This run uses the ASAP7 PDK with modified .lib files. The gates' delay, capacitance and power values were changed, so the results differ from those of the original ASAP7. The other PDK files (.lef, .gds, wire RC) are unchanged.

File: src/rtl/risc_pkg.sv
// Shared definitions for the 16-bit RISC execute path: opcodes, one-hot ALU
// ops, decode-stage FSM states and condition-code bit positions.
package risc_pkg;

    localparam logic [4:0] OPC_NOP  = 5'd0;
    localparam logic [4:0] OPC_ADD  = 5'd1;
    localparam logic [4:0] OPC_SUB  = 5'd2;
    localparam logic [4:0] OPC_INC  = 5'd3;
    localparam logic [4:0] OPC_AND  = 5'd4;
    localparam logic [4:0] OPC_DEC  = 5'd5;
    localparam logic [4:0] OPC_OR   = 5'd6;
    localparam logic [4:0] OPC_NOT  = 5'd7;
    localparam logic [4:0] OPC_LDM  = 5'd8;
    localparam logic [4:0] OPC_SETC = 5'd9;
    localparam logic [4:0] OPC_CLRC = 5'd10;

    localparam logic [6:0] ALU_ADD = 7'b000_0001;
    localparam logic [6:0] ALU_SUB = 7'b000_0010;
    localparam logic [6:0] ALU_INC = 7'b000_0100;
    localparam logic [6:0] ALU_AND = 7'b000_1000;
    localparam logic [6:0] ALU_DEC = 7'b001_0000;
    localparam logic [6:0] ALU_OR  = 7'b010_0000;
    localparam logic [6:0] ALU_NOT = 7'b100_0000;

    typedef enum logic {
        S_OP  = 1'b0,
        S_IMM = 1'b1
    } state_e;

    localparam int CCR_CF = 2;
    localparam int CCR_NF = 1;
    localparam int CCR_ZF = 0;

endpackage

File: src/rtl/op_decoder.sv
// Combinational opcode decode into ALU controls and record-kind flags.
module op_decoder
    import risc_pkg::*;
#(
    parameter int OP_W = 7
) (
    input  logic [4:0]      opcode_i,
    output logic [OP_W-1:0] alu_op_o,
    output logic            alu_en_o,
    output logic            wb_en_o,
    output logic            is_ldm_o,
    output logic            is_setc_o,
    output logic            is_clrc_o,
    output logic            illegal_o
);

    always_comb begin
        alu_op_o  = '0;
        alu_en_o  = 1'b0;
        wb_en_o   = 1'b0;
        is_ldm_o  = 1'b0;
        is_setc_o = 1'b0;
        is_clrc_o = 1'b0;
        illegal_o = 1'b0;
        case (opcode_i)
            OPC_NOP:  ;
            OPC_ADD:  alu_op_o = OP_W'(ALU_ADD);
            OPC_SUB:  alu_op_o = OP_W'(ALU_SUB);
            OPC_INC:  alu_op_o = OP_W'(ALU_INC);
            OPC_AND:  alu_op_o = OP_W'(ALU_AND);
            OPC_DEC:  alu_op_o = OP_W'(ALU_DEC);
            OPC_OR:   alu_op_o = OP_W'(ALU_OR);
            OPC_NOT:  alu_op_o = OP_W'(ALU_NOT);
            OPC_LDM:  is_ldm_o  = 1'b1;
            OPC_SETC: is_setc_o = 1'b1;
            OPC_CLRC: is_clrc_o = 1'b1;
            default:  illegal_o = 1'b1;
        endcase
        alu_en_o = |alu_op_o;
        wb_en_o  = |alu_op_o;
    end

endmodule

File: src/rtl/alu_decode_stage.sv
// Execute-side decode stage: assembles LDM pairs, registers one issue record
// per instruction behind a valid/ready handshake, and owns the CCR.
module alu_decode_stage
    import risc_pkg::*;
#(
    parameter int DATA_W = 16,
    parameter int OP_W   = 7
) (
    input  logic              clk,
    input  logic              rst,
    input  logic              flush,
    input  logic              in_valid,
    output logic              in_ready,
    input  logic [DATA_W-1:0] instr,
    output logic              out_valid,
    input  logic              out_ready,
    output logic              alu_en,
    output logic [OP_W-1:0]   alu_op,
    output logic [2:0]        rdst,
    output logic [2:0]        rsrc1,
    output logic [2:0]        rsrc2,
    output logic [DATA_W-1:0] imm,
    output logic              imm_sel,
    output logic              wb_en,
    output logic              illegal,
    input  logic              alu_cf,
    input  logic              alu_nf,
    input  logic              alu_zf,
    output logic [2:0]        ccr
);

    state_e              state_q, state_d;
    logic                out_valid_q, out_valid_d;
    logic                alu_en_q, alu_en_d;
    logic [OP_W-1:0]     alu_op_q, alu_op_d;
    logic [2:0]          rdst_q, rdst_d, rsrc1_q, rsrc1_d, rsrc2_q, rsrc2_d;
    logic [DATA_W-1:0]   imm_q, imm_d;
    logic                imm_sel_q, imm_sel_d, wb_en_q, wb_en_d, illegal_q, illegal_d;
    logic                setc_q, setc_d, clrc_q, clrc_d;
    logic [2:0]          ldm_rdst_q, ldm_rdst_d;
    logic [2:0]          ccr_q, ccr_d;

    logic [OP_W-1:0]     dec_alu_op;
    logic                dec_alu_en, dec_wb_en, dec_ldm, dec_setc, dec_clrc, dec_illegal;
    logic                accept, issue;
    logic                unused_bits;

    assign unused_bits = ^instr[1:0];

    op_decoder #(.OP_W(OP_W)) u_dec (
        .opcode_i  (instr[15:11]),
        .alu_op_o  (dec_alu_op),
        .alu_en_o  (dec_alu_en),
        .wb_en_o   (dec_wb_en),
        .is_ldm_o  (dec_ldm),
        .is_setc_o (dec_setc),
        .is_clrc_o (dec_clrc),
        .illegal_o (dec_illegal)
    );

    assign in_ready = !flush && (!out_valid_q || out_ready);
    assign accept   = in_valid && in_ready;
    assign issue    = out_valid_q && out_ready;

    always_ff @(posedge clk or posedge rst) begin
        if (rst) state_q <= S_OP;
        else     state_q <= state_d;
    end

    always_comb begin
        state_d = state_q;
        if (flush)
            state_d = S_OP;
        else if (accept) begin
            if (state_q == S_IMM) state_d = S_OP;
            else if (dec_ldm)     state_d = S_IMM;
        end
    end

    // Record fields hold when idle; only out_valid is cleared on issue/flush.
    always_comb begin
        out_valid_d = out_valid_q;
        alu_en_d    = alu_en_q;
        alu_op_d    = alu_op_q;
        rdst_d      = rdst_q;
        rsrc1_d     = rsrc1_q;
        rsrc2_d     = rsrc2_q;
        imm_d       = imm_q;
        imm_sel_d   = imm_sel_q;
        wb_en_d     = wb_en_q;
        illegal_d   = illegal_q;
        setc_d      = setc_q;
        clrc_d      = clrc_q;
        ldm_rdst_d  = ldm_rdst_q;
        if (flush) begin
            out_valid_d = 1'b0;
        end else if (accept && state_q == S_IMM) begin
            out_valid_d = 1'b1;
            alu_en_d    = 1'b0;
            alu_op_d    = '0;
            rdst_d      = ldm_rdst_q;
            rsrc1_d     = '0;
            rsrc2_d     = '0;
            imm_d       = instr;
            imm_sel_d   = 1'b1;
            wb_en_d     = 1'b1;
            illegal_d   = 1'b0;
            setc_d      = 1'b0;
            clrc_d      = 1'b0;
        end else if (accept && dec_ldm) begin
            out_valid_d = 1'b0;
            ldm_rdst_d  = instr[10:8];
        end else if (accept) begin
            out_valid_d = 1'b1;
            alu_en_d    = dec_alu_en;
            alu_op_d    = dec_alu_op;
            rdst_d      = instr[10:8];
            rsrc1_d     = instr[7:5];
            rsrc2_d     = instr[4:2];
            imm_d       = '0;
            imm_sel_d   = 1'b0;
            wb_en_d     = dec_wb_en;
            illegal_d   = dec_illegal;
            setc_d      = dec_setc;
            clrc_d      = dec_clrc;
        end else if (issue) begin
            out_valid_d = 1'b0;
        end
    end

    always_comb begin
        ccr_d = ccr_q;
        if (issue && !flush) begin
            if (alu_en_q)    ccr_d = {alu_cf, alu_nf, alu_zf};
            else if (setc_q) ccr_d[CCR_CF] = 1'b1;
            else if (clrc_q) ccr_d[CCR_CF] = 1'b0;
        end
    end

    always_ff @(posedge clk or posedge rst) begin
        if (rst) begin
            out_valid_q <= 1'b0;
            alu_en_q    <= 1'b0;
            alu_op_q    <= '0;
            rdst_q      <= '0;
            rsrc1_q     <= '0;
            rsrc2_q     <= '0;
            imm_q       <= '0;
            imm_sel_q   <= 1'b0;
            wb_en_q     <= 1'b0;
            illegal_q   <= 1'b0;
            setc_q      <= 1'b0;
            clrc_q      <= 1'b0;
            ldm_rdst_q  <= '0;
            ccr_q       <= '0;
        end else begin
            out_valid_q <= out_valid_d;
            alu_en_q    <= alu_en_d;
            alu_op_q    <= alu_op_d;
            rdst_q      <= rdst_d;
            rsrc1_q     <= rsrc1_d;
            rsrc2_q     <= rsrc2_d;
            imm_q       <= imm_d;
            imm_sel_q   <= imm_sel_d;
            wb_en_q     <= wb_en_d;
            illegal_q   <= illegal_d;
            setc_q      <= setc_d;
            clrc_q      <= clrc_d;
            ldm_rdst_q  <= ldm_rdst_d;
            ccr_q       <= ccr_d;
        end
    end

    assign out_valid = out_valid_q;
    assign alu_en    = alu_en_q;
    assign alu_op    = alu_op_q;
    assign rdst      = rdst_q;
    assign rsrc1     = rsrc1_q;
    assign rsrc2     = rsrc2_q;
    assign imm       = imm_q;
    assign imm_sel   = imm_sel_q;
    assign wb_en     = wb_en_q;
    assign illegal   = illegal_q;
    assign ccr       = ccr_q;

endmodule

File: config.mk
export PLATFORM = asap7
export DESIGN_NAME = alu_decode_stage
export DESIGN_NICKNAME = d
export VERILOG_FILES = /design/src/rtl/risc_pkg.sv /design/src/rtl/op_decoder.sv /design/src/rtl/alu_decode_stage.sv
export SDC_FILE = /design/constraint.sdc
export NUM_CORES = 1
export LEC_CHECK = 0
export BUFFER_PORTS_ARGS = -buffer_cell BUFx4_ASAP7_75t_R
export CAP_MARGIN = 15
export CORE_MARGIN = 1
export CORE_UTILIZATION = 58
export CORNER = TC
export CTS_CLUSTER_DIAMETER = 50
export DETAILED_ROUTE_END_ITERATION = 16
export PLACE_DENSITY = 0.87
export SYNTH_ARGS = -nofsm -noshare
export SYNTH_HDL_FRONTEND = slang
export SYNTH_SLANG_ARGS = --single-unit
export TC_NLDM_LIB_FILES = /design/modified/asap7sc7p5t_AO_RVT_TT_nldm_211120.lib /design/modified/asap7sc7p5t_INVBUF_RVT_TT_nldm_220122.lib /design/modified/asap7sc7p5t_OA_RVT_TT_nldm_211120.lib /design/modified/asap7sc7p5t_SIMPLE_RVT_TT_nldm_211120.lib /design/modified/asap7sc7p5t_SEQ_RVT_TT_nldm_220123.lib
File: constraint.sdc
# times in ps, capacitances in fF
create_clock -name clk -period 790 [get_ports clk]
set_input_delay 39.5 -clock clk [delete_from_list [all_inputs] [get_ports clk]]
set_output_delay 39.5 -clock clk [all_outputs]
set_load 1 [all_outputs]
File: asap7_excerpts/config.mk
# Excerpt of asap7/config.mk
# The design's config.mk overrides what is set with ?=.
export DONT_USE_CELLS          = *x1p*_ASAP7* *xp*_ASAP7*
export DONT_USE_CELLS          += SDF* ICG*
export MIN_ROUTING_LAYER       ?= M2
export MIN_CLK_ROUTING_LAYER   ?= M4
export MAX_ROUTING_LAYER       ?= M7
File: asap7_excerpts/tech.lef
# Excerpt of asap7/lef/asap7_tech_1x_201209.lef
LAYER M1
  TYPE ROUTING ;
  DIRECTION VERTICAL ;
  PITCH 0.036 ;
  WIDTH 0.018 ;
END M1
LAYER M2
  TYPE ROUTING ;
  DIRECTION HORIZONTAL ;
  WIDTH 0.018 ;
  PITCH 0.045 0.036 ;
END M2
LAYER M3
  TYPE ROUTING ;
  DIRECTION VERTICAL ;
  PITCH 0.036 ;
  WIDTH 0.018 ;
END M3
LAYER M4
  TYPE ROUTING ;
  DIRECTION HORIZONTAL ;
  PITCH 0.048 ;
  WIDTH 0.024 ;
END M4
LAYER M5
  TYPE ROUTING ;
  DIRECTION VERTICAL ;
  PITCH 0.048 ;
  WIDTH 0.024 ;
END M5
LAYER M6
  TYPE ROUTING ;
  DIRECTION HORIZONTAL ;
  PITCH 0.064 ;
  WIDTH 0.032 ;
END M6
LAYER M7
  TYPE ROUTING ;
  DIRECTION VERTICAL ;
  PITCH 0.064 ;
  WIDTH 0.032 ;
  TYPE ROUTING ;
  DIRECTION VERTICAL ;
END M7
# Excerpt of asap7/lef/asap7sc7p5t_28_R_1x_220121a.lef
SITE asap7sc7p5t
  CLASS CORE ;
  SIZE 0.054 BY 0.270 ;
END asap7sc7p5t
File: asap7_excerpts/setRC.tcl
# Excerpt of asap7/setRC.tcl
# kohm/um and fF/um, for estimates until the routed wires are extracted.
set_layer_rc -layer M2 -resistance 4.62311E-02 -capacitance 1.84542E-01
set_layer_rc -layer M3 -resistance 3.63251E-02 -capacitance 1.53955E-01
set_layer_rc -layer M4 -resistance 2.03083E-02 -capacitance 1.89434E-01
set_layer_rc -layer M5 -resistance 1.93005E-02 -capacitance 1.71593E-01
set_layer_rc -layer M6 -resistance 1.18619E-02 -capacitance 1.76146E-01
set_layer_rc -layer M7 -resistance 1.25311E-02 -capacitance 1.47030E-01
set_wire_rc -signal -resistance 3.23151E-02 -capacitance 1.73323E-01
set_wire_rc -clock -resistance 5.13971E-02 -capacitance 1.44549E-01
File: asap7_excerpts/modified/cells.lib
/* modified .lib (not the original values) */
/* Excerpt of the modified library that the flow read. Cells: for some kinds of gate, the type with
   the most instances after synthesis of the first run. It also covers part of the worst setup path
   after synthesis of the first run. Delay tables are given for some arcs of that path, cut to the
   rows and columns near its slews and loads. Further tables are examples, with their first few
   index points only. Units and nominal conditions, the same in each file, are given once. Other
   cells, attributes and tables are omitted. */
/* /design/modified/asap7sc7p5t_AO_RVT_TT_nldm_211120.lib (modified) */
library (asap7sc7p5t_AO_RVT_TT_nldm_211120) {
  delay_model : table_lookup;
  capacitive_load_unit (1,ff);
  leakage_power_unit : "1pW";
  time_unit : "1ps";
  voltage_unit : "1V";
  nom_voltage : 0.7;
  lu_table_template (delay_template_7x7_x1) {
    variable_1 : input_net_transition;
    variable_2 : total_output_net_capacitance;
  }
  power_lut_template (power_template_7x7_x1) {
    variable_1 : input_transition_time;
    variable_2 : total_output_net_capacitance;
  }
  cell (AO32x1_ASAP7_75t_R) {
    area : 0.11664;
    leakage_power () {
      value : 99.9163;
    }
    pin (Y) {
      direction : output;
      function : "(A1 * A2 * A3) + (B1 * B2)";
      max_capacitance : 46.08;
      timing () {
        related_pin : "A1";
        timing_sense : positive_unate;
        timing_type : combinational;
        cell_rise (delay_template_7x7_x1) {
          index_1 ("5, 10");
          index_2 ("0.72, 1.44");
          values ( \
            "26.8183, 31.2662", \
            "28.3856, 32.8986" \
          );
        }
      }
      internal_power () {
        related_pin : "B2";
        when : "(!A1 * !A2 * !A3 * B1)";
        rise_power (power_template_7x7_x1) {
          index_1 ("5, 10");
          index_2 ("0.72, 1.44");
          values ( \
            "0.170537, 0.176722", \
            "0.166347, 0.172461" \
          );
        }
      }
    }
    pin (A1) {
      direction : input;
      capacitance : 0.422015;
    }
    pin (A2) {
      direction : input;
      capacitance : 0.350172;
    }
    pin (A3) {
      direction : input;
      capacitance : 0.390875;
    }
    pin (B1) {
      direction : input;
      capacitance : 0.372163;
    }
    pin (B2) {
      direction : input;
      capacitance : 0.336952;
    }
  }
}
/* /design/modified/asap7sc7p5t_INVBUF_RVT_TT_nldm_220122.lib (modified) */
library (asap7sc7p5t_INVBUF_RVT_TT_nldm_211120) {
  lu_table_template (delay_template_7x7_x1) {
    variable_1 : input_net_transition;
    variable_2 : total_output_net_capacitance;
  }
  power_lut_template (power_template_7x7_x1) {
    variable_1 : input_transition_time;
    variable_2 : total_output_net_capacitance;
  }
  cell (BUFx2_ASAP7_75t_R) {
    area : 0.0729;
    leakage_power () {
      value : 96.8625;
    }
    pin (Y) {
      direction : output;
      function : "A";
      max_capacitance : 92.16;
      timing () {
        related_pin : "A";
        timing_sense : positive_unate;
        timing_type : combinational;
        cell_rise (delay_template_7x7_x1) {
          index_1 ("20, 40, 80");
          index_2 ("2.88, 5.76");
          values ( \
            "28.0665, 34.6886", \
            "34.144, 40.8352", \
            "42.3368, 49.0765" \
          );
        }
      }
    }
    pin (A) {
      direction : input;
      capacitance : 0.475508;
    }
  }
  cell (INVx1_ASAP7_75t_R) {
    area : 0.04374;
    leakage_power () {
      value : 48.0893;
    }
    pin (Y) {
      direction : output;
      function : "!A";
      max_capacitance : 46.08;
      internal_power () {
        related_pin : "A";
        rise_power (power_template_7x7_x1) {
          index_1 ("5, 10");
          index_2 ("0.72, 1.44");
          values ( \
            "0.217621, 0.223315", \
            "0.208064, 0.213436" \
          );
        }
      }
    }
    pin (A) {
      direction : input;
      capacitance : 0.452547;
    }
  }
  cell (INVx5_ASAP7_75t_R) {
    area : 0.10206;
    pin (Y) {
      direction : output;
      function : "!A";
      max_capacitance : 184.32;
      timing () {
        related_pin : "A";
        timing_sense : negative_unate;
        timing_type : combinational;
        cell_fall (delay_template_7x7_x1) {
          index_1 ("20, 40");
          index_2 ("2.88, 5.76, 11.52");
          values ( \
            "13.4086, 17.7382, 24.425", \
            "17.4735, 23.5334, 32.7302" \
          );
        }
      }
    }
    pin (A) {
      direction : input;
      capacitance : 2.12247;
    }
  }
}
/* /design/modified/asap7sc7p5t_OA_RVT_TT_nldm_211120.lib (modified) */
library (asap7sc7p5t_OA_RVT_TT_nldm_211120) {
  lu_table_template (delay_template_7x7_x1) {
    variable_1 : input_net_transition;
    variable_2 : total_output_net_capacitance;
  }
  cell (OA21x2_ASAP7_75t_R) {
    area : 0.10206;
    leakage_power () {
      value : 236.503;
    }
    pin (Y) {
      direction : output;
      function : "(A1 * B) + (A2 * B)";
      max_capacitance : 92.16;
      timing () {
        related_pin : "A1";
        timing_sense : positive_unate;
        timing_type : combinational;
        cell_rise (delay_template_7x7_x1) {
          index_1 ("20, 40");
          index_2 ("1.44, 2.88");
          values ( \
            "36.1939, 41.2612", \
            "43.989, 49.1659" \
          );
        }
      }
    }
    pin (A1) {
      direction : input;
      capacitance : 0.471481;
    }
    pin (A2) {
      direction : input;
      capacitance : 0.497157;
    }
    pin (B) {
      direction : input;
      capacitance : 0.486756;
    }
  }
}
/* /design/modified/asap7sc7p5t_SIMPLE_RVT_TT_nldm_211120.lib (modified) */
library (asap7sc7p5t_SIMPLE_RVT_TT_nldm_211120) {
  lu_table_template (delay_template_7x7_x1) {
    variable_1 : input_net_transition;
    variable_2 : total_output_net_capacitance;
  }
  cell (AND4x1_ASAP7_75t_R) {
    area : 0.10206;
    leakage_power () {
      value : 72.781;
    }
    pin (Y) {
      direction : output;
      function : "(A * B * C * D)";
      max_capacitance : 46.08;
      timing () {
        related_pin : "A";
        timing_sense : positive_unate;
        timing_type : combinational;
        cell_rise (delay_template_7x7_x1) {
          index_1 ("5, 10");
          index_2 ("0.72, 1.44, 2.88");
          values ( \
            "48.3416, 55.9135, 68.7266", \
            "50.4136, 58.0502, 70.7688" \
          );
        }
      }
    }
    pin (A) {
      direction : input;
      capacitance : 0.463804;
    }
    pin (B) {
      direction : input;
      capacitance : 0.430966;
    }
    pin (C) {
      direction : input;
      capacitance : 0.428457;
    }
    pin (D) {
      direction : input;
      capacitance : 0.442868;
    }
  }
  cell (NAND2x1_ASAP7_75t_R) {
    area : 0.08748;
    leakage_power () {
      value : 82.112;
    }
    pin (Y) {
      direction : output;
      function : "(!A) + (!B)";
      max_capacitance : 46.08;
      timing () {
        related_pin : "B";
        timing_sense : negative_unate;
        timing_type : combinational;
        cell_rise (delay_template_7x7_x1) {
          index_1 ("20, 40");
          index_2 ("0.72, 1.44, 2.88");
          values ( \
            "16.1032, 20.3037, 27.4083", \
            "21.5088, 27.2399, 36.1623" \
          );
        }
      }
    }
    pin (A) {
      direction : input;
      capacitance : 1.01989;
    }
    pin (B) {
      direction : input;
      capacitance : 1.02004;
    }
  }
  cell (NOR2x1_ASAP7_75t_R) {
    area : 0.08748;
    leakage_power () {
      value : 71.3946;
    }
    pin (Y) {
      direction : output;
      function : "(!A * !B)";
      max_capacitance : 46.08;
      timing () {
        related_pin : "A";
        timing_sense : negative_unate;
        timing_type : combinational;
        cell_rise (delay_template_7x7_x1) {
          index_1 ("5, 10");
          index_2 ("0.72, 1.44, 2.88");
          values ( \
            "13.5794, 17.6844, 25.7713", \
            "15.7793, 19.9168, 28.0457" \
          );
        }
      }
    }
    pin (A) {
      direction : input;
      capacitance : 0.811102;
    }
    pin (B) {
      direction : input;
      capacitance : 0.823916;
    }
  }
  cell (OR3x1_ASAP7_75t_R) {
    area : 0.08748;
    leakage_power () {
      value : 147.192;
    }
    pin (Y) {
      direction : output;
      function : "(A) + (B) + (C)";
      max_capacitance : 46.08;
    }
    pin (A) {
      direction : input;
      capacitance : 0.66249;
    }
    pin (B) {
      direction : input;
      capacitance : 0.619429;
    }
    pin (C) {
      direction : input;
      capacitance : 0.61975;
    }
  }
  cell (OR5x1_ASAP7_75t_R) {
    area : 0.11664;
    pin (Y) {
      direction : output;
      function : "(A) + (B) + (C) + (D) + (E)";
      max_capacitance : 46.08;
      timing () {
        related_pin : "A";
        timing_sense : positive_unate;
        timing_type : combinational;
        cell_fall (delay_template_7x7_x1) {
          index_1 ("10, 20");
          index_2 ("1.44, 2.88, 5.76");
          values ( \
            "45.5025, 53.3537, 66.1751", \
            "47.7462, 55.5867, 68.4062" \
          );
        }
      }
    }
    pin (A) {
      direction : input;
      capacitance : 0.57866;
    }
    pin (B) {
      direction : input;
      capacitance : 0.526027;
    }
    pin (C) {
      direction : input;
      capacitance : 0.524167;
    }
    pin (D) {
      direction : input;
      capacitance : 0.524872;
    }
    pin (E) {
      direction : input;
      capacitance : 0.566657;
    }
  }
  cell (TIEHIx1_ASAP7_75t_R) {
    area : 0.04374;
    leakage_power () {
      value : 0.63132;
    }
    pin (H) {
      direction : output;
      function : "1";
    }
  }
}
/* /design/modified/asap7sc7p5t_SEQ_RVT_TT_nldm_220123.lib (modified) */
library (asap7sc7p5t_SEQ_RVT_TT_nldm_220123) {
  lu_table_template (delay_template_7x7) {
    variable_1 : input_net_transition;
    variable_2 : total_output_net_capacitance;
  }
  power_lut_template (passive_power_template_7x1) {
    variable_1 : input_transition_time;
  }
  cell (DFFASRHQNx1_ASAP7_75t_R) {
    area : 0.37908;
    leakage_power () {
      value : 409.748;
    }
    pin (QN) {
      direction : output;
      function : "IQN";
      max_capacitance : 46.08;
      timing () {
        related_pin : "CLK";
        timing_sense : non_unate;
        timing_type : rising_edge;
        cell_rise (delay_template_7x7) {
          index_1 ("5, 10, 20");
          index_2 ("0.72, 1.44");
          values ( \
            "77.9547, 85.8384", \
            "80.5763, 88.4573", \
            "85.6765, 93.5838" \
          );
        }
      }
    }
    pin (CLK) {
      direction : input;
      capacitance : 0.361061;
      internal_power () {
        when : "(!D * !RESETN * !SETN * !QN)";
        rise_power (passive_power_template_7x1) {
          index_1 ("5, 10");
          values ( \
            "0.520677, 0.515011" \
          );
        }
      }
    }
    pin (D) {
      direction : input;
      capacitance : 0.43811;
    }
    pin (RESETN) {
      direction : input;
      capacitance : 0.577036;
    }
    pin (SETN) {
      direction : input;
      capacitance : 0.841971;
    }
    ff (IQN,IQNN) {
      clear : "!SETN";
      clocked_on : "CLK";
      next_state : "!D";
      preset : "!RESETN";
    }
  }
}
The following results are with the modified .lib, not the original.
Yosys cells after proc, flatten, opt, wreduce, memory -nomap -nowiden
Cells that the tools add are included.
{"block": "totals", "register_bits": 46, "inputBits": 24, "out_inout_bits": 41, "wordCells": 97}
{"block": "classes", "n_eq_ne": 11, "n_mux": 48, "n_bitwise": 2, "reduce_logical": 20}
{"operator": "$pmux 7 s7", "n": 1}
{"operator": "$mux 16", "n": 3}
{"operator": "$mux 1", "n": 32}
{"operator": "$mux 3", "n": 9}
{"operator": "$mux 7", "n": 3}
{"operator": "$eq 5x3->1 const B", "n": 4}
{"operator": "$eq 5x4->1 const B", "n": 3}
{"operator": "$reduce_or 11->1", "n": 1}
{"operator": "$eq 5x2->1 const B", "n": 2}
{"operator": "$reduce_or 7->1", "n": 1}
{"operator": "$logic_and 1x1->1", "n": 6}
{"operator": "$reduce_and 3->1", "n": 2}
{"operator": "$eq 5x1->1 const B", "n": 1}
{"operator": "$logic_not 5->1", "n": 1}
{"operator": "$reduce_bool 5->1", "n": 1}
{"operator": "$reduce_and 2->1", "n": 2}
{"operator": "$reduce_bool 2->1", "n": 2}
{"operator": "$reduce_bool 3->1", "n": 1}
{"operator": "$logic_not 1->1", "n": 2}
{"operator": "$ne 2x2->1 const B", "n": 1}
{"operator": "$not 1->1", "n": 2}
{"operator": "$logic_or 1x1->1", "n": 1}

Depth between registers and ports, before layout
Gate-level depths: netlist of the first run.
{"block": "depth", "depth_word": 8, "mapped_depth": 7, "ltp_nobuf": 4}

Hierarchy
Synthesis of the first run repeated with hierarchy kept, for this count alone.
{"block": "unflattened", "cells_unflattened": 225, "hier_area_um2": 33.082}
{"mod": "alu_decode_stage", "instances": 1, "cells_each": 201, "area_each_um2": 30.633}
{"mod": "op_decoder", "instances": 1, "cells_each": 24, "area_each_um2": 2.449}

Worst setup path before layout of the first run
OpenSTA, ideal clock, no wires.
{"block": "synth_timing", "path_kind": "register -> register", "start": "reg state_q", "end": "reg wb_en_q (netlist: wb_en)", "setup_time_ps": 30.8, "arrival_time_ps": 290.9, "t_required_ps": 759.2, "setup_slack_ps": 468.3, "stages_incl_launch_ff": 8, "n_path_buf": 3, "period_less_slack_ps": 321.7, "path_cell_list": "DFFASRHQNx1 BUFx4f INVx5 OR5x1 NAND2x1 BUFx2 BUFx3 OA21x2"}
{"block": "synth_between", "elab_chain_len": 3, "word_cells_on_any_way": 5, "classes_between": "eq/ne (1); mux (1); reduce/logical (3)"}
{"item": "start, declared", "line_no": "alu_decode_stage.sv:32", "rtl": "state_e state_q, state_d;"}
{"item": "start signal, assigned", "line_no": "alu_decode_stage.sv:67", "rtl": "else state_q <= state_d;"}
{"item": "$logic_and 1x1->1 (*)", "line_no": "alu_decode_stage.sv:97", "rtl": "end else if (accept && state_q == S_IMM) begin"}
{"item": "$ne 2x2->1 (no source line) / $reduce_bool 2->1 (equally long branches)"}
{"item": "$reduce_and 3->1 (no source line)"}
{"item": "end signal, assigned", "line_no": "alu_decode_stage.sv:165", "rtl": "wb_en_q <= wb_en_d;"}
{"item": "end, declared", "line_no": "alu_decode_stage.sv:38", "rtl": "logic imm_sel_q, imm_sel_d, wb_en_q, wb_en_d, illegal_q, illegal_d;"}
Mark *: on every way between the ends. The rest lies on a longest branch, timed or not.
A chain may end at the register's enable or synchronous reset.

Worst setup path after layout of the first run
{"block": "layout_timing", "start": "reg state_q", "end": "reg imm_q[7] (netlist: imm[7])"}
{"block": "layout_between", "elab_chain_len": 3, "word_cells_on_any_way": 5, "classes_between": "eq/ne (1); mux (1); reduce/logical (3)"}
{"item": "$logic_and 1x1->1 (*)", "line_no": "alu_decode_stage.sv:97"}
{"item": "$ne 2x2->1 (no source line) / $reduce_bool 2->1 (equally long branches)"}
{"item": "$reduce_and 3->1 (no source line)"}
{"item": "end signal, assigned", "line_no": "alu_decode_stage.sv:163", "rtl": "imm_q <= imm_d;"}
{"item": "end, declared", "line_no": "alu_decode_stage.sv:37", "rtl": "logic [DATA_W-1:0] imm_q, imm_d;"}
Marked as above.

The excerpt's cells in the synthesized netlist of the first run
{"lib_cell": "INVx1", "n": 53, "total_area_um2": 2.318}
{"lib_cell": "DFFASRHQNx1", "n": 46, "total_area_um2": 17.438}
{"lib_cell": "BUFx2", "n": 26, "total_area_um2": 1.895}
{"lib_cell": "AO32x1", "n": 19, "total_area_um2": 2.216}
{"lib_cell": "AND4x1", "n": 8, "total_area_um2": 0.816}
{"lib_cell": "NOR2x1", "n": 8, "total_area_um2": 0.700}
{"lib_cell": "OA21x2", "n": 7, "total_area_um2": 0.714}
{"lib_cell": "NAND2x1", "n": 7, "total_area_um2": 0.612}
{"lib_cell": "OR3x1", "n": 6, "total_area_um2": 0.525}
{"lib_cell": "OR5x1", "n": 1, "total_area_um2": 0.117}
{"lib_cell": "INVx5", "n": 1, "total_area_um2": 0.102}
{"lib_cell": "TIEHIx1", "n": 1, "total_area_um2": 0.044}
{"lib_cell": "types not in the excerpt (12)", "n": 48, "total_area_um2": 5.016}
{"lib_cell": "total", "n": 231, "total_area_um2": 32.513}

Cell delays on the worst setup path before layout of the first run
OpenSTA, ideal clock, no wires.
{"block": "synth_path_start", "path_kind": "register -> register", "launch_clock_arrival_ps": 0.0}
{"lib_cell": "DFFASRHQNx1", "pins": "CLK -> QN", "edge_in_out": "rise -> rise", "input_slew_ps": 0.0, "output_load_fF": 0.89, "cell_delay_ps": 77.2, "out_arrival_ps": 77.2}
{"lib_cell": "BUFx4f", "pins": "A -> Y", "edge_in_out": "rise -> rise", "input_slew_ps": 31.7, "output_load_fF": 6.60, "cell_delay_ps": 31.5, "out_arrival_ps": 108.8}
{"lib_cell": "INVx5", "pins": "A -> Y", "edge_in_out": "rise -> fall", "input_slew_ps": 20.9, "output_load_fF": 4.41, "cell_delay_ps": 15.9, "out_arrival_ps": 124.7}
{"lib_cell": "OR5x1", "pins": "A -> Y", "edge_in_out": "fall -> fall", "input_slew_ps": 16.8, "output_load_fF": 2.36, "cell_delay_ps": 52.0, "out_arrival_ps": 176.7}
{"lib_cell": "NAND2x1", "pins": "B -> Y", "edge_in_out": "fall -> rise", "input_slew_ps": 30.2, "output_load_fF": 0.95, "cell_delay_ps": 20.5, "out_arrival_ps": 197.2}
{"lib_cell": "BUFx2", "pins": "A -> Y", "edge_in_out": "rise -> rise", "input_slew_ps": 22.4, "output_load_fF": 4.10, "cell_delay_ps": 31.6, "out_arrival_ps": 228.8}
{"lib_cell": "BUFx3", "pins": "A -> Y", "edge_in_out": "rise -> rise", "input_slew_ps": 24.2, "output_load_fF": 4.77, "cell_delay_ps": 29.3, "out_arrival_ps": 258.1}
{"lib_cell": "OA21x2", "pins": "A1 -> Y", "edge_in_out": "rise -> rise", "input_slew_ps": 20.3, "output_load_fF": 0.44, "cell_delay_ps": 32.8, "out_arrival_ps": 290.9}
{"block": "synth_path_end", "arrival_time_ps": 290.9, "t_required_ps": 759.2, "setup_slack_ps": 468.3}

The following results are with the modified .lib, not the original.
==> flow_metrics.py, run 1 <==
metrics = {
    "sta": {
        "worstMarginPinSlew_ps": 253,
        "finalCriticalPeriod_ps": 535,
        "fin_ws_ps": 255,
        "slew_headroom_pct": 20.8,
        "max_freq_mhz": 1870,
        "fin_crit_sh_pct": 67.8,
        "slew_viol_final": 0,
        "tns_ps": 0,
        "hold_ws_ps": 6.34,
        "clock_skew_ps": 4.76,
        "hold_viol": 0,
        "rsz0062_at_grt": "false",
        "setup_viol": 0,
    },
    "drt": {
        "route.detailed.drc": 0,
        "vias": 2364,
        "totalWireLength_um": 597,
        "m4_length_um": 67,
        "wl_m2_um": 199,
        "post_drt_via_cell_ratio": 6.22,
        "wl_per_cell_um": 1.57,
        "dr_wl_m3_um": 296,
        "detailedRoute.firstIterationViolations": 35,
        "first_pass_iters": 4,
        "ant_nets": 0,
    },
    "synth": {
        "ys_warn_count": 1,
        "synth_area_leaders": "DFFASRHQNx1 (54%), INVx1 (7.1%), AO32x1 (6.8%), BUFx2 (5.8%), AO21x1 (4.0%)",
        "yosys.area.top_type": "DFFASRHQNx1",
        "synth_top_area_share_pct": 53.6,
        "synth.distinct_cells": 24,
        "synth_area_um2": 32.5,
        "synthesis.instances": 231,
        "avgSynthCellArea_um2": 0.141,
        "seq_area_frac_synth_pct": 53.6,
        "ys_seq_elements": 46,
    },
    "setup_path": {
        "worstSetupPathType": "reg2reg",
        "worstPathRequired_ps": 819,
        "cp.arrival_ps": 565,
        "start_kind": "flop",
        "crit_slowest_cell": "DFFASRHQNx1",
        "end_kind": "flop",
        "cp_cell_sequence": "INVx5 > OR5x1 > NAND2x1 > AO32x1",
        "cp_max_fo": 38,
        "max_stage_delay_ps": 143,
    },
    "clock_network": {
        "h-tree-depth": 2,
        "clk_latency_ps": 57,
        "clockBufferDepth": 2,
        "cts_tree": "done",
        "cts_root_buf": "BUFx2",
        "cts_resized": 0,
        "cts_buffers": 5,
        "clkSlewWorstSetupHoldPaths_ps": 35,
        "cts_sinks": 46,
    },
    "placement": {
        "place_ws_ps": 255,
        "hpwl_um": 434,
        "gp_congestion": 0.525,
        "dp.cells": 361,
        "io_buffers": 64,
    },
    "status": {
        "outcome": "complete, no violations",
    },
    "layout": {
        "fin_nets": 349,
        "area_growth_pct": 28.1,
        "instances_no_fill": 380,
        "drive_above_1_share_pct": 32.5,
        "diodes": 0,
    },
    "die": {
        "start_util_pct": 59.8,
        "dieHeight_um": 9.49,
        "fp.coreArea_um2": 54.3,
        "dieArea_um2": 90.0,
        "fp.dieW_um": 9.49,
        "fp-row-count": 27,
        "pin_count": 65,
    },
    "min_path": {
        "hold_class": "in2reg",
    },
    "power": {
        "p_leak_uw": 0.0291,
        "finalPower_uw": 184,
        "vdd_drop_max_mv": 1.04,
        "cellPowerDensity_nw_per_um2": 4410,
    },
    "global_route": {
        "grt_first_pass_wirelength_um": 987,
        "track_usage_pct": 8.44,
        "first_global_vias": 2261,
        "grt_max_degree": 47,
        "grt_overflow": 0,
    },
    "flow_run": {
        "maxCapViolCount": 0,
    },
}
final timing paths:
| check | startpoint | end | slack (ps) | cells past startpoint |
|---|---|---|---|---|
| setup / recovery | state_q | imm[7] | 255 | 4 |
| hold / removal | in_valid | imm_sel | 6 | 2 |
| setup reg to reg | state_q | imm[7] | 255 | 4 |
| hold reg to reg | ccr[2] | ccr[2] | 83 | 1 |
| max in group asynchronous | rst | state_q | 716 | 2 |
| min in group asynchronous | rst | rsrc2[2] | 21 | 2 |
Yosys cell counts (all sizes together):
cell type / n
BUF: 33
AND4: 8
AND3: 3
OR5: 1
OR3: 6
NOR2: 8
AND5: 4
OR2: 2
TIEHI: 1
OA211: 1
AND2: 2
INV: 55
OA21: 7
AO21: 15
AO22: 9
AO32: 19
OAI22: 1
DFFASRHQN: 46
NAND2: 7
AOI21: 3
timing repair:
item / CTS / global route
hold buffers: 6 / 5
setup buffers: 0 / 0
endpoints found under the setup margin: 0 / 0
hold endpoints to repair: 6 / 5
area by class of cell:
class / count / area (µm²)
clock buffers: 7 / 0.744
clock inverters: 1 / 0.0437
fillers: 265 / 12.7
inverters: 55 / 2.49
multi-input cells: 96 / 10.0
flip-flops and latches: 46 / 17.4
well taps: 54 / 1.57
tie cells: 46 / 2.01
repair buffers: 75 / 7.33
kinds of logic after synthesis:
group,synth area share (%)
other,0.135
and+or+nand+nor,11.8
AOI/OAI and AO/OA,19.0
DFF,53.6
buffers and inverters,15.4
registers in the layout, summed over array words and instances, names as in the netlist:
signal / cells
imm: 16
ccr: 3
rdst: 3
setc_q: 1
illegal: 1
clrc_q: 1
out_valid: 1
imm_sel: 1
rsrc1: 3
wb_en: 1
alu_op: 7
alu_en: 1
state_q: 1
rsrc2: 3
ldm_rdst_q: 3
layer usage:
layer  track usage, %  up-vias  part of all wire, %
M2               17.8     1260                   33
M4               3.22       45                   11
M7                  0        -                    0
M3               17.1      170                   50
M5               3.26        0                  5.5
M6                  0        0                    0
M1                  -      889                    -
critical path: cells and delay by family (launching register included):
kind            cells  cell delay [ps]
compound gates      1               72
flops               1              143
simple gates        2              230
buf+inv             1               58
layout by cell type (no fill, tap or decap), drive strengths merged:
| master | netlist | final |
|---|---|---|
| INV | 55 | 56 |
| OR5 | 1 | 1 |
| AO21 | 15 | 15 |
| OA21 | 7 | 7 |
| AO22 | 9 | 9 |
| AND2 | 2 | 2 |
| AOI21 | 3 | 3 |
| OR3 | 6 | 6 |
| NOR2 | 8 | 8 |
| BUF | 33 | 82 |
| OR2 | 2 | 2 |
| AND3 | 3 | 3 |
| AND5 | 4 | 4 |
| OAI22 | 1 | 1 |
| AND4 | 8 | 8 |
| AO32 | 19 | 19 |
| OA211 | 1 | 1 |
| TIEHI | 1 | 46 |
| NAND2 | 7 | 7 |
| DFFASRHQN | 46 | 46 |
where the power goes:
group          leakage [µW]  switching, µW  internal [µW]  total, µW
clock network      0.000654           17.2           18.9       36.1
logic                0.0184           14.4           25.5       39.9
registers            0.0101           2.27            105        108
total                0.0291           33.9            150        184
through the flow:
step | instance area (µm²) | util (%)
6_report | 41.7 | 76.7
3_3_place_gp | 40.1 | 73.8
4_1_cts | 41.3 | 76.0
2_1_floorplan | 34.5 | -
5_1_grt | 41.7 | 76.7
3_5_place_dp | 40.1 | 73.8
No activity file was read; power rests on OpenSTA's default activity.
==> run 2, diff against run 1 <==
- CORE_UTILIZATION: 58 -> 48
- PLACE_DENSITY: 0.87 -> 0.77
- clock period: 790 -> 490 ps (I/O delays scaled with it)
The following results are with the modified .lib, not the original.
==> run 2 against run 1 <==
Net effect:
- total power is 65% higher
- global-route usage is 0.56 points lower
- sequential power is 61% higher
- design area is 3.9% higher
- fmax is 27% higher
- via count is 5.6% higher
- non-clock buffer count is 18 higher
- critical endpoint is now imm[1]
==> flow_metrics.py, run 2 (synthesis gave the netlist of run 1 again) <==
metrics = {
    "drt": {
        "ant_nets": 0,
        "route.detailed.drc": 0,
        "wl_m2_um": 212,
        "totalWireLength_um": 637,
        "m4_length_um": 61,
        "detailedRoute.firstIterationViolations": 57,
        "vias": 2497,
        "wl_per_cell_um": 1.58,
        "dr_wl_m3_um": 319,
        "post_drt_via_cell_ratio": 6.18,
        "first_pass_iters": 4,
    },
    "setup_path": {
        "worstSetupPathType": "reg2reg",
        "cp_max_fo": 21,
        "end_kind": "flop",
        "start_kind": "flop",
        "cp.arrival_ps": 454,
        "worstPathRequired_ps": 523,
    },
    "clock_network": {
        "cts_buffers": 5,
        "cts_root_buf": "BUFx2",
        "h-tree-depth": 2,
        "cts_sinks": 46,
        "clockBufferDepth": 2,
        "clkSlewWorstSetupHoldPaths_ps": 39,
        "clk_latency_ps": 57,
        "cts_tree": "done",
    },
    "sta": {
        "worstMarginPinSlew_ps": 234,
        "tns_ps": 0,
        "setup_viol": 0,
        "hold_viol": 0,
        "rsz0062_at_grt": "false",
        "hold_ws_ps": 4.18,
        "clock_skew_ps": 4.56,
        "max_freq_mhz": 2370,
        "finalCriticalPeriod_ps": 421,
        "fin_crit_sh_pct": 86.0,
        "slew_headroom_pct": 26.9,
        "slew_viol_final": 0,
    },
    "placement": {
        "gp_congestion": 0.533,
        "postPlaceCellArea_um2": 40.6,
        "dp.cells": 371,
        "io_buffers": 64,
        "hpwl_um": 460,
    },
    "power": {
        "p_seq_share_pct": 57.3,
        "p_clk_share_pct": 20.7,
        "intPower_uw": 246,
        "switchingPower_uw": 56.8,
        "comb_power_share_pct": 22.1,
        "vdd_drop_max_mv": 1.72,
        "p_leak_uw": 0.0304,
        "cellPowerDensity_nw_per_um2": 7000,
        "switching_share_pct": 18.7,
    },
    "global_route": {
        "m3_usage_pct": 15.7,
        "first_global_vias": 2340,
        "grt_first_pass_wirelength_um": 1040,
        "use_m2_pct": 16.5,
        "busiest_layer": "M2",
        "track_usage_pct": 7.88,
        "grt_max_degree": 47,
        "use_m4_pct": 3.13,
        "grt_overflow": 0,
    },
    "die": {
        "dieArea_um2": 105,
        "dieHeight_um": 10.2,
        "start_util_pct": 49.2,
        "fp.dieW_um": 10.2,
        "fp-row-count": 30,
        "pin_count": 65,
        "fp.coreArea_um2": 66.0,
    },
    "layout": {
        "fin_nets": 367,
        "drive_above_1_share_pct": 36.3,
        "largest_reg_flops": 16,
        "area_growth_pct": 33.1,
        "fin_util_pct": 65.5,
        "final_cell_mix": "BUFx4 (64), INVx1 (52), DFFASRHQNx1 (46), TIEHIx1 (46), BUFx2 (30)",
        "final_common_cell": "BUFx4",
        "diodes": 0,
        "finalInstanceArea_um2": 43.3,
        "instances_no_fill": 404,
    },
    "status": {
        "outcome": "complete, no violations",
    },
    "flow_run": {
        "maxCapViolCount": 0,
    },
    "min_path": {
        "hold_class": "in2async",
    },
}
## run 2: cell types whose count changed in the layout (fill, tap and decap cells not counted)
cell	previous run	this run
BUFx10	1	2
INVx1	53	52
BUFx8	1	0
BUFx2	16	30
BUFx3	0	4
INVx3	0	1
## run 2: through the flow
| step | setup WS (ps) | total power, µW |
|---|---|---|
| after floorplan | 168 | 217 |
| after global placement | 81.1 | 242 |
| after detailed placement | 73.6 | 242 |
| after CTS | 70.7 | 304 |
| after global routing | 49.0 | 310 |
| final | 68.8 | 303 |
## run 2: critical path, cell delays in order (launching register included)
cell and delay (ps):
DFFASRHQNx1 112, INVx5 16, OR5x1 77, NAND2x1 89, BUFx3 59, AO32x1 40
## run 2: worst paths after layout
kind	from	end	slack (ps)	depth (start not counted)
worst max-delay path	state_q	imm[1]	69	5
worst min-delay path	rst	rsrc1[1]	4	2
worst max register to register	state_q	imm[1]	69	5
worst min register to register	ccr[2]	ccr[2]	83	1
max in group asynchronous	rst	imm[13]	432	2
min in group clk	instr[4]	imm[4]	5	3
## run 2: cell type report
class | count | area (µm²)
fill | 336 | 22.8
sequential | 46 | 17.4
multi-input combinational | 96 | 10.0
timing repair buffer | 93 | 8.70
inverter | 55 | 2.49
tie | 46 | 2.01
tap | 60 | 1.75
clock buffer | 7 | 0.773
clock inverter | 1 | 0.0729
## run 2: power groups by stage
stage	registers, µW	logic (µW)	clock network, µW
final	174	66.9	62.6
after CTS	174	66.8	63.3
after floorplan	179	38.0	0
after global routing	174	70.3	66.2
after global placement	179	63.0	0
after detailed placement	179	63.3	0
## run 2: per-layer routing
metal  vias up  part of all wire [%]
M2        1353                    33
M7           -                     0
M5           0                   6.9
M1         925                     -
M4          53                   9.6
M6           0                     0
M3         166                    50
## run 2: repair_timing
| action | CTS | global route |
|---|---|---|
| setup buffers | 0 | 0 |
| resized for setup | 0 | 0 |
| hold buffers | 23 | 2 |
| hold endpoints to repair | 27 | 2 |
==> run 3, diff against run 2 <==
- ABC_AREA: not set -> 1
- CORE_UTILIZATION: 48 -> 49
- PLACE_DENSITY: 0.77 -> 0.78
The following results are with the modified .lib, not the original.
==> run 3 against run 2 <==
Net effect:
- cell count is 2.5% higher
- clock-buffer cell count is 2 lower
- combinational power is 12% higher
- non-clock buffer count stayed put
- critical endpoint is now rdst[0]
- worst hold slack worse by 0.21 ps
- sequential power hardly changed
- sequential cell count stayed put
- clock power is 31% lower
- global-route usage is 0.096 points higher
- register-to-register slack better by 41 ps
- largest cell class unchanged
==> flow_metrics.py, run 3 <==
metrics = {
    "layout": {
        "fin_util_pct": 68.3,
        "area_growth_pct": 36.4,
        "largest_reg_flops": 16,
        "final_cell_mix": "BUFx4 (64), INVx1 (55), DFFASRHQNx1 (46), TIEHIx1 (46), BUFx2 (32)",
        "finalInstanceArea_um2": 45.1,
        "fin_nets": 377,
        "final_common_cell": "BUFx4",
        "drive_above_1_share_pct": 39.8,
        "diodes": 0,
    },
    "synth": {
        "avgSynthCellArea_um2": 0.153,
        "synth_area_um2": 33.1,
        "synthesis.instances": 217,
        "ys_warn_count": 1,
        "ys_top_cells_by_count": "INVx1 (54), DFFASRHQNx1 (46), AO22x2 (29)",
        "synth_top_area_share_pct": 52.7,
        "synthArstFlopShare_pct": 100,
        "synth_ff_type": "DFFASRHQNx1",
        "seq_area_frac_synth_pct": 52.7,
        "ys_seq_elements": 46,
        "yosys.area.top_type": "DFFASRHQNx1",
        "synth.distinct_cells": 27,
        "synth_area_leaders": "DFFASRHQNx1 (53%), AO22x2 (13%), INVx1 (7.1%), NOR2x1 (4.8%), NAND2x1 (2.9%)",
        "yosysMostFrequentCell": "INVx1",
    },
    "sta": {
        "finalCriticalPeriod_ps": 380,
        "hold_viol": 0,
        "fin_crit_sh_pct": 77.6,
        "rsz0062_at_grt": "false",
        "setup_viol": 0,
        "clock_skew_ps": 4.85,
        "hold_ws_ps": 3.97,
        "tns_ps": 0,
        "worstMarginPinSlew_ps": 236,
        "max_freq_mhz": 2630,
        "slew_viol_final": 0,
        "slew_headroom_pct": 26.1,
    },
    "die": {
        "pin_count": 65,
        "dieArea_um2": 104,
        "fp.coreArea_um2": 66.0,
        "fp.dieW_um": 10.2,
        "start_util_pct": 50.1,
        "dieHeight_um": 10.2,
        "fp-row-count": 30,
    },
    "placement": {
        "gp_congestion": 0.510,
        "io_buffers": 64,
        "hpwl_um": 478,
        "postPlaceCellArea_um2": 42.6,
    },
    "drt": {
        "wl_per_cell_um": 1.56,
        "detailedRoute.firstIterationViolations": 58,
        "first_pass_iters": 2,
        "totalWireLength_um": 644,
        "route.detailed.drc": 0,
        "ant_nets": 0,
        "vias": 2371,
        "post_drt_via_cell_ratio": 5.73,
    },
    "power": {
        "vdd_drop_max_mv": 1.54,
        "cellPowerDensity_nw_per_um2": 6520,
        "p_leak_uw": 0.0313,
    },
    "clock_network": {
        "postCtsHoldBufs": 19,
        "clockBufferDepth": 2,
        "clk_latency_ps": 57,
        "cts_tree": "done",
        "cts_buffers": 5,
        "h-tree-depth": 2,
        "cts_resized": 0,
        "clkSlewWorstSetupHoldPaths_ps": 37,
        "cts_root_buf": "BUFx2",
        "cts_sinks": 46,
        "post-cts-setup-buffers": 0,
    },
    "setup_path": {
        "worstPathRequired_ps": 523,
        "timing.critical_path.buf_inv": 3,
        "end_kind": "flop",
        "cp_max_fo": 31,
        "start_kind": "flop",
        "crit_slowest_cell": "DFFASRHQNx1",
        "crit_family": "compound AO/OA/AOI/OAI gates",
        "cp_cell_sequence": "INVx5 > AOI21x1 > NAND2x2 > AOI21x1 > INVx5 > AOI21x1 > AOI21x1 > INVx2",
        "worstSetupPathType": "reg2reg",
        "max_stage_delay_ps": 107,
        "cp.arrival_ps": 413,
        "path_common_cell": "AOI21x1",
    },
    "global_route": {
        "track_usage_pct": 7.98,
        "grt_overflow": 0,
        "first_global_vias": 2317,
        "grt_first_pass_wirelength_um": 1060,
        "grt_max_degree": 47,
    },
    "flow_run": {
        "maxCapViolCount": 0,
    },
    "status": {
        "outcome": "complete, no violations",
    },
    "min_path": {
        "hold_class": "in2async",
    },
}
## run 3: cell count changes in the layout (fill, tap and decap cells not counted), moves of 5 or more
| cell | previous run | this run |
|---|---|---|
| OAI21x1 | 0 | 5 |
| AO21x1 | 15 | 10 |
| AO32x1 | 19 | 1 |
| NOR2x1 | 8 | 18 |
| AND4x1 | 8 | 0 |
| AO22x2 | 9 | 29 |
## run 3: power breakdown
| group | total (µW) | internal, µW | switching (µW) |
|---|---|---|---|
| clock | 43.4 | 14.8 | 28.6 |
| combinational | 74.6 | 47.2 | 27.5 |
| sequential | 176 | 172 | 3.77 |
| total | 294 | 234 | 59.8 |
## run 3: cell families (layout without fill, tap and decap cells)
| group | count (synthesis) | count (layout) | synth area share, % |
|---|---|---|---|
| simple gates | 40 | 40 | 11.8 |
| other cells | 1 | 46 | 0.132 |
| compound gates | 62 | 62 | 24.4 |
| buf+inv | 68 | 160 | 11.0 |
| flops | 46 | 46 | 52.7 |
## run 3: per-layer routing
layer	up-vias	global-route usage [%]	wire length, µm
M7	-	0	0
M6	0	0	0
M5	0	2.59	34
M4	38	3.41	69
M3	146	16.3	315
M2	1272	16.9	224
M1	915	-	-
## run 3: through the flow
stage / total power, µW / worst slack [ps] / cells
after floorplan: 226 / 159 / 262
after global placement: 252 / 125 / 379
after detailed placement: 253 / 119 / 379
after CTS: 294 / 107 / 406
after global routing: 302 / 89.9 / 414
final: 294 / 110 / 414
## run 3: final timing paths
kind	slack (ps)	depth (start not counted)	end	from
min in group clk	8	3	imm[10]	instr[10]
setup / recovery	110	8	rdst[0]	out_valid
hold reg to reg	87	1	setc_q	setc_q
hold / removal	4	2	imm[2]	rst
max in group asynchronous	429	2	illegal	rst
setup reg to reg	110	8	rdst[0]	out_valid
## run 3: cell type report
| type | count | area (µm²) |
|---|---|---|
| fillers | 350 | 20.9 |
| flip-flops and latches | 46 | 17.4 |
| multi-input cells | 102 | 12.0 |
| repair buffers | 93 | 8.68 |
| inverters | 59 | 2.76 |
| tie cells | 46 | 2.01 |
| well taps | 60 | 1.75 |
| clock buffers | 5 | 0.365 |
| clock inverters | 3 | 0.160 |
## run 3: worst reg2reg max path, stage by stage (launching register included)
cell and delay [ps]:
DFFASRHQNx1 107, INVx5 18, AOI21x1 26, NAND2x2 24, AOI21x1 59, INVx5 60
AOI21x1 33, AOI21x1 17, INVx2 13
